--- src/rtl/prco_fetch.sv ---
// prco instruction fetch stage: owns the PC, reads local memory combinationally and
// registers {instr, pc} for decode. Optional HALT-opcode stop under `PRCO_FETCH_HALT_EN.
module prco_fetch #(
  parameter logic [15:0] P_RESET_VECTOR = 16'h0000,
  parameter logic [15:0] P_PC_LIMIT     = 16'd255
) (
  input  logic        i_clk,
  input  logic        i_reset,
  input  logic        i_en,
  input  logic        i_p_cp,
  input  logic [15:0] i_jmp_addr,
  input  logic        i_p_stalled,
  output logic        q_p_stalled,
  output logic        q_p_valid,
  output logic        q_p_ce,
  output logic [15:0] q_mem_addr,
  input  logic [15:0] i_mem_douta,
  output logic [15:0] q_pc,
  output logic [15:0] q_instr,
  output logic [15:0] q_instr_pc
);

`ifdef PRCO_FETCH_HALT_EN
  typedef enum logic {S_RUN, S_HALT} state_t;
`else
  typedef enum logic {S_RUN} state_t;
`endif

  state_t state;

  always_comb begin
    q_p_stalled = q_p_valid && i_p_stalled;
    q_p_ce      = i_en && (state == S_RUN) && !q_p_stalled && !i_p_cp;
    q_mem_addr  = q_pc;
  end

  always_ff @(posedge i_clk) begin
    if (i_reset) begin
      state      <= S_RUN;
      q_pc       <= P_RESET_VECTOR;
      q_p_valid  <= 1'b0;
      q_instr    <= '0;
      q_instr_pc <= '0;
    end else if (i_p_cp) begin
      state     <= S_RUN;
      q_pc      <= i_jmp_addr;
      q_p_valid <= 1'b0;
    end else if (q_p_ce) begin
      q_instr    <= i_mem_douta;
      q_instr_pc <= q_pc;
      q_p_valid  <= 1'b1;
`ifdef PRCO_FETCH_HALT_EN
      // HALT word is still delivered, but the PC parks on it
      if (i_mem_douta[15:11] == 5'b11111)
        state <= S_HALT;
      else
        q_pc <= (q_pc == P_PC_LIMIT) ? '0 : q_pc + 16'd1;
`else
      q_pc <= (q_pc == P_PC_LIMIT) ? '0 : q_pc + 16'd1;
`endif
    end else if (!q_p_stalled) begin
      q_p_valid <= 1'b0;
    end
  end

endmodule

--- config.mk ---
export PLATFORM = asap7
export DESIGN_NAME = prco_fetch
export DESIGN_NICKNAME = d
export VERILOG_FILES = /design/src/rtl/prco_fetch.sv
export SDC_FILE = /design/constraint.sdc
export NUM_CORES = 1
export LEC_CHECK = 0
export BUFFER_PORTS_ARGS = -buffer_cell BUFx4_ASAP7_75t_R
export CAP_MARGIN = 40
export CORE_UTILIZATION = 55
export CORNER = BC
export DETAILED_ROUTE_END_ITERATION = 7
export PLACE_DENSITY = 0.95
export RECOVER_POWER = 25
export SLEW_MARGIN = 40
export SYNTH_ARGS = -nofsm -noshare
export SYNTH_HDL_FRONTEND = slang
export SYNTH_SLANG_ARGS = --single-unit
--- constraint.sdc ---
# times in ps, capacitances in fF
create_clock -name i_clk -period 405 [get_ports i_clk]
set_clock_uncertainty 5 [all_clocks]
set_input_delay 0 -clock i_clk [delete_from_list [all_inputs] [get_ports i_clk]]
set_output_delay 0 -clock i_clk [all_outputs]
set_load 2 [all_outputs]
--- asap7_excerpts/config.mk ---
# Excerpt of asap7/config.mk
# The design's config.mk overrides what is set with ?=.
export DONT_USE_CELLS          = *x1p*_ASAP7* *xp*_ASAP7*
export DONT_USE_CELLS          += SDF* ICG*
export IO_PLACER_H             ?= M4
export IO_PLACER_V             ?= M5
export PLACE_DENSITY ?= 0.60
export MIN_ROUTING_LAYER       ?= M2
export MIN_CLK_ROUTING_LAYER   ?= M4
export MAX_ROUTING_LAYER       ?= M7
--- asap7_excerpts/tech.lef ---
# Excerpt of asap7/lef/asap7_tech_1x_201209.lef
LAYER M2
  TYPE ROUTING ;
  DIRECTION HORIZONTAL ;
  WIDTH 0.018 ;
  PITCH 0.045 0.036 ;
END M2
LAYER M3
  TYPE ROUTING ;
  DIRECTION VERTICAL ;
  PITCH 0.036 ;
  WIDTH 0.018 ;
END M3
LAYER M4
  TYPE ROUTING ;
  DIRECTION HORIZONTAL ;
  PITCH 0.048 ;
  WIDTH 0.024 ;
END M4
LAYER M5
  TYPE ROUTING ;
  DIRECTION VERTICAL ;
  PITCH 0.048 ;
  WIDTH 0.024 ;
END M5
LAYER M6
  TYPE ROUTING ;
  DIRECTION HORIZONTAL ;
  PITCH 0.064 ;
  WIDTH 0.032 ;
END M6
LAYER M7
  TYPE ROUTING ;
  DIRECTION VERTICAL ;
  PITCH 0.064 ;
  WIDTH 0.032 ;
  TYPE ROUTING ;
  DIRECTION VERTICAL ;
END M7
# Excerpt of asap7/lef/asap7sc7p5t_28_R_1x_220121a.lef
SITE asap7sc7p5t
  CLASS CORE ;
  SIZE 0.054 BY 0.270 ;
END asap7sc7p5t
--- asap7_excerpts/setRC.tcl ---
# Excerpt of asap7/setRC.tcl
# kohm/um and fF/um, for estimates until the routed wires are extracted.
set_layer_rc -layer M2 -resistance 4.62311E-02 -capacitance 1.84542E-01
set_layer_rc -layer M3 -resistance 3.63251E-02 -capacitance 1.53955E-01
set_layer_rc -layer M4 -resistance 2.03083E-02 -capacitance 1.89434E-01
set_layer_rc -layer M5 -resistance 1.93005E-02 -capacitance 1.71593E-01
set_layer_rc -layer M6 -resistance 1.18619E-02 -capacitance 1.76146E-01
set_layer_rc -layer M7 -resistance 1.25311E-02 -capacitance 1.47030E-01
set_wire_rc -signal -resistance 3.23151E-02 -capacitance 1.73323E-01
set_wire_rc -clock -resistance 5.13971E-02 -capacitance 1.44549E-01
--- asap7_excerpts/cells.lib ---
/* Excerpt of the cell library that the flow read, with its values unchanged. It holds, for a
   selection of cell families, the type with the most instances after synthesis. It also covers part
   of the worst setup path after synthesis. Delay tables are given for some arcs of that path, cut
   to the rows and columns near its slews and loads. Of an arc's conditions, only those that set its
   delay on the path are kept. Units and nominal conditions, the same in each file, are given once.
   Everything else is left out. */
/* asap7/lib/NLDM/asap7sc7p5t_INVBUF_RVT_FF_nldm_220122.lib.gz */
library (asap7sc7p5t_INVBUF_RVT_FF_nldm_211120) {
  delay_model : table_lookup;
  capacitive_load_unit (1,ff);
  leakage_power_unit : "1pW";
  time_unit : "1ps";
  voltage_unit : "1V";
  input_threshold_pct_fall : 50;
  input_threshold_pct_rise : 50;
  nom_temperature : 0;
  nom_voltage : 0.77;
  output_threshold_pct_fall : 50;
  output_threshold_pct_rise : 50;
  slew_lower_threshold_pct_fall : 10;
  slew_lower_threshold_pct_rise : 10;
  slew_upper_threshold_pct_fall : 90;
  slew_upper_threshold_pct_rise : 90;
  operating_conditions (PVT_0P77V_0C) {
    process : 1;
    temperature : 0;
    voltage : 0.77;
  }
  lu_table_template (delay_template_7x7_x1) {
    variable_1 : input_net_transition;
    variable_2 : total_output_net_capacitance;
  }
  cell (BUFx6f_ASAP7_75t_R) {
    area : 0.1458;
    pin (Y) {
      direction : output;
      function : "A";
      max_capacitance : 184.32;
      timing () {
        related_pin : "A";
        timing_sense : positive_unate;
        timing_type : combinational;
        cell_fall (delay_template_7x7_x1) {
          index_1 ("10, 20");
          index_2 ("5.76, 11.52");
          values ( \
            "14.9841, 17.745", \
            "18.0847, 20.795" \
          );
        }
      }
    }
    pin (A) {
      direction : input;
      capacitance : 1.33316;
    }
  }
  cell (INVx1_ASAP7_75t_R) {
    area : 0.04374;
    leakage_power () {
      value : 32.6162;
    }
    pin (Y) {
      direction : output;
      function : "!A";
      max_capacitance : 46.08;
    }
    pin (A) {
      direction : input;
      capacitance : 0.683716;
    }
  }
}
/* asap7/lib/NLDM/asap7sc7p5t_OA_RVT_FF_nldm_211120.lib.gz */
library (asap7sc7p5t_OA_RVT_FF_nldm_211120) {
  lu_table_template (delay_template_7x7_x1) {
    variable_1 : input_net_transition;
    variable_2 : total_output_net_capacitance;
  }
  cell (OA211x2_ASAP7_75t_R) {
    area : 0.11664;
    leakage_power () {
      value : 109.87;
    }
    pin (Y) {
      direction : output;
      function : "(A1 * B * C) + (A2 * B * C)";
      max_capacitance : 92.16;
      timing () {
        related_pin : "A2";
        timing_sense : positive_unate;
        timing_type : combinational;
        cell_fall (delay_template_7x7_x1) {
          index_1 ("5, 10, 20");
          index_2 ("1.44, 2.88");
          values ( \
            "22.2619, 25.0591", \
            "23.5575, 26.3436", \
            "26.6167, 29.4031" \
          );
        }
      }
    }
    pin (A1) {
      direction : input;
      capacitance : 0.541166;
    }
    pin (A2) {
      direction : input;
      capacitance : 0.570419;
    }
    pin (B) {
      direction : input;
      capacitance : 0.437017;
    }
    pin (C) {
      direction : input;
      capacitance : 0.447261;
    }
  }
}
/* asap7/lib/NLDM/asap7sc7p5t_SIMPLE_RVT_FF_nldm_211120.lib.gz */
library (asap7sc7p5t_SIMPLE_RVT_FF_nldm_250407) {
  lu_table_template (delay_template_7x7) {
    variable_1 : input_net_transition;
    variable_2 : total_output_net_capacitance;
  }
  cell (OR5x1_ASAP7_75t_R) {
    area : 0.11664;
    pin (Y) {
      direction : output;
      function : "(A) + (B) + (C) + (D) + (E)";
      max_capacitance : 46.08;
      timing () {
        related_pin : "E";
        timing_sense : positive_unate;
        timing_type : combinational;
        cell_fall (delay_template_7x7) {
          index_1 ("5, 10, 20");
          index_2 ("1.44, 2.88");
          values ( \
            "34.6834, 39.835", \
            "35.5111, 40.6736", \
            "36.968, 42.1233" \
          );
        }
      }
    }
    pin (A) {
      direction : input;
      capacitance : 0.56734;
    }
    pin (B) {
      direction : input;
      capacitance : 0.522478;
    }
    pin (C) {
      direction : input;
      capacitance : 0.520474;
    }
    pin (D) {
      direction : input;
      capacitance : 0.52088;
    }
    pin (E) {
      direction : input;
      capacitance : 0.561649;
    }
  }
  cell (XNOR2x1_ASAP7_75t_R) {
    area : 0.17496;
    pin (Y) {
      direction : output;
      function : "(A * B) + (!A * !B)";
      max_capacitance : 46.08;
      timing () {
        related_pin : "B";
        timing_sense : positive_unate;
        timing_type : combinational;
        when : "A";
        cell_fall (delay_template_7x7) {
          index_1 ("5, 10, 20");
          index_2 ("0.72, 1.44");
          values ( \
            "12.7984, 14.541", \
            "14.4769, 16.2106", \
            "17.4439, 19.1772" \
          );
        }
      }
    }
    pin (A) {
      direction : input;
      capacitance : 1.68122;
    }
    pin (B) {
      direction : input;
      capacitance : 1.69924;
    }
  }
}
/* asap7/lib/NLDM/asap7sc7p5t_SEQ_RVT_FF_nldm_220123.lib */
library (asap7sc7p5t_SEQ_RVT_FF_nldm_220123) {
  cell (DFFHQNx1_ASAP7_75t_R) {
    area : 0.2916;
    leakage_power () {
      value : 150.698;
    }
    pin (QN) {
      direction : output;
      function : "IQN";
      max_capacitance : 46.08;
    }
    pin (CLK) {
      direction : input;
      capacitance : 0.52201;
    }
    pin (D) {
      direction : input;
      capacitance : 0.62135;
    }
    ff (IQN,IQNN) {
      clocked_on : "CLK";
      next_state : "!D";
    }
  }
}
### Cells and area after synthesis, for the excerpt's cell types

Cells by type
* INVx1: number 56, area of all instances 2.449 um^2
* DFFHQNx1: number 49, area of all instances 14.288 um^2
* OA211x2: number 37, area of all instances 4.316 um^2
* OR5x1: number 4, area of all instances 0.467 um^2
* XNOR2x1: number 2, area of all instances 0.350 um^2
* BUFx6f: number 1, area of all instances 0.146 um^2
* other types (23): number 147, area of all instances 13.749 um^2
* total: number 296, area of all instances 35.765 um^2

### Cell delays on the worst setup path before layout

OpenSTA, ideal clock, no wires.

* path type: flip-flop to flip-flop
* clock arrival at the launching flip-flop: 0.0 ps

Arcs
* DFFHQNx1: timing arc CLK->QN, edge in and out rise->fall, slew at the input 0.0 ps, fanout 5, output load 4.04 fF, arc delay 43.6 ps
* OR4x1: timing arc B->Y, edge in and out fall->fall, slew at the input 30.2 ps, fanout 1, output load 1.33 fF, arc delay 31.3 ps
* BUFx6f: timing arc A->Y, edge in and out fall->fall, slew at the input 13.5 ps, fanout 8, output load 5.95 fF, arc delay 16.1 ps
* OR3x2: timing arc C->Y, edge in and out fall->fall, slew at the input 8.6 ps, fanout 5, output load 3.91 fF, arc delay 29.7 ps
* OR5x1: timing arc E->Y, edge in and out fall->fall, slew at the input 16.8 ps, fanout 1, output load 1.70 fF, arc delay 37.4 ps
* XNOR2x1: timing arc B->Y, edge in and out fall->fall, slew at the input 16.9 ps, fanout 1, output load 0.57 fF, arc delay 16.2 ps
* OA211x2: timing arc A2->Y, edge in and out fall->fall, slew at the input 9.9 ps, fanout 1, output load 0.62 fF, arc delay 21.9 ps

* data arrival time: 196.2 ps
* data required time: 389.9 ps
* path slack: 193.7 ps

==> flow_metrics.tcl <==
set metrics [dict create \
    outcome "complete, no violations" \
    slew_violations 0 \
    grt_pass1_wl_um 1340 \
    ys_top_cells_by_count "56 x INVx1, 49 x DFFHQNx1, 37 x OA211x2, 34 x BUFx2, 19 x OR2x2" \
    slew_headroom_pct 70.0 \
    io_buffers 103 \
    synth_area_leaders "DFFHQNx1 40%, OA211x2 12%, BUFx2 6.9%" \
    synth.most_common_cell "INVx1" \
    dieHeight_um 10.1 \
    wl_m4_um 121 \
    numCtsBuffers 5 \
    cts-root-buf "BUFx2" \
    syn_area_sq_um 35.8 \
    dpl.hpwl_um 585 \
    yosys.area.top_type "DFFHQNx1" \
    drtIter0Drc 65 \
    routedWlPerCell_um 1.72 \
    initial_utilization_pct 57.2 \
    synth_cell_type_count 29 \
    fin_cells 494 \
    dp.cells 422 \
    cts_hold_buf 62 \
    start_kind "flip-flop" \
    grt_overflow 0 \
    ys_seq_elements 49 \
    setup_viol 0 \
    final_hold_viol_count 0 \
    hold_class "primary input to flip-flop" \
    synth_fp_nets 333 \
    cts.path.max_buffers 2 \
    worst_hold_slack_ps 2.16 \
    cts_tree "done" \
    rsz0062_at_grt "false" \
    worstMarginPinSlew_ps 96.0 \
    routed_wl_um 849 \
    yosysSeqAreaShare_pct 40.0 \
    cap_violations 0 \
    grt_pass1_vias 2990 \
    ir_worst_vdd_v 0.00222 \
    powerDensity_mw_per_mm2 8030 \
    tns_ps 0 \
    worst-setup-path-type "flip-flop to flip-flop" \
    dieArea_sq_um 101 \
    p_leak_uw 0.0327 \
    min_period_ps 264 \
    core_area_sq_um 62.6 \
    cp_max_fo 48 \
    drc 0 \
    antenna_cells 0 \
    routed_via_density 6.38 \
    synth_warnings 1 \
    vias 3150 \
    cp.required_ps 437 \
    fmax_ghz 3.79 \
    finalNetCount 472 \
    layout-drive-gt1-share_pct 59.6 \
    yosysTopAreaCellShare_pct 40.0 \
    clk_pin_slew_worst_paths_ps 34 \
    pin_count 104 \
    async_flop_share_pct 0 \
    endpoint_kind "flip-flop" \
    drt-m2-wl_um 269 \
    post_cts_resized 0 \
    gp_congestion 0.511 \
    grt_max_degree 49 \
    ys.flop_type "DFFHQNx1" \
    area_delta_synth_final_pct 41.9 \
    min_period_over_period_pct 65.2 \
    wl_m3_um 409 \
    final_antenna_net_count 0 \
    clk_latency_ps 43 \
    clkSinkCount 49 \
    first_pass_iters 3 \
    worstPathArrival_ps 296 \
    postCtsSetupBuffers 0 \
    die_width_um 10.1 \
    rows 29 \
    avgSynthCellArea_sq_um 0.121 \
    groute.usage.overall_pct 10.2 \
    htreeDepth 2 \
    synth_cells 296 \
]
-- area by class of cell --
class | instances | area [sq um]
tap | 58 | 1.69
sequential | 49 | 14.3
clock inverter | 2 | 0.175
inverter | 56 | 2.45
clock buffer | 6 | 0.437
multi-input combinational | 155 | 16.3
timing repair buffer | 168 | 15.4
fill | 276 | 11.8
-- logic make-up after synthesis --
group	share of synthesized area [%]
simple gates	20.5
compound gates	22.8
flops	40.0
xor+xnor	2.32
buf+inv	14.4
-- flip-flops by register name (all words and copies together) (netlist names) --
| name | cells |
|---|---|
| q_instr | 16 |
| q_instr_pc | 16 |
| q_mem_addr | 16 |
| q_p_valid | 1 |
-- placed cells by master, fill, tap and decap left out, drive strengths merged, types with 8 or more instances in the layout --
cell type / n
BUF: 174
INV: 58
DFFHQN: 49
OA211: 37
OR2: 19
NAND2: 17
OA21: 11
AND2: 9
AO21: 9
OR4: 8
OR3: 8
-- critical path, cell delays in order, from the launching register on --
cell and delay [ps]:
DFFHQNx1 43, INVx1 15, AO211x2 37, INVx1 17, BUFx3 46, AND4x1 35
AOI21x1 7, BUFx2 16, AOI21x1 8, BUFx2 14
-- stage by stage --
step | utilization [%] | worst slack [ps] | total power, uW | cell area [sq um]
floorplan | - | 194 | 274 | 35.8
global placement | 72.5 | 180 | 313 | 45.3
detailed placement | 72.5 | 175 | 314 | 45.3
CTS | 80.7 | 150 | 407 | 50.5
global route | 81.1 | 135 | 417 | 50.8
finish | 81.1 | 141 | 408 | 50.8
-- routing by layer --
metal  share of wire (%)  track usage (%)
M4                    14             4.54
M3                    48             21.0
M2                    32             20.2
M6                     0                0
M7                     0                0
M5                   5.8             4.06
-- power by group --
group	switching (uW)	internal, uW
clock network	61.6	23.9
logic	46.6	70.4
registers	9.52	196
-- worst paths after layout --
check             depth (start not counted)        endpoint           start  slack [ps]
setup / recovery                          9  q_mem_addr[10]       q_p_valid         141
hold / removal                            4   q_mem_addr[7]   i_jmp_addr[7]           2
setup reg to reg                          9  q_mem_addr[10]       q_p_valid         141
hold reg to reg                           1  q_instr_pc[15]  q_instr_pc[15]          40
Note: power is estimated with default switching activity, not from simulation.
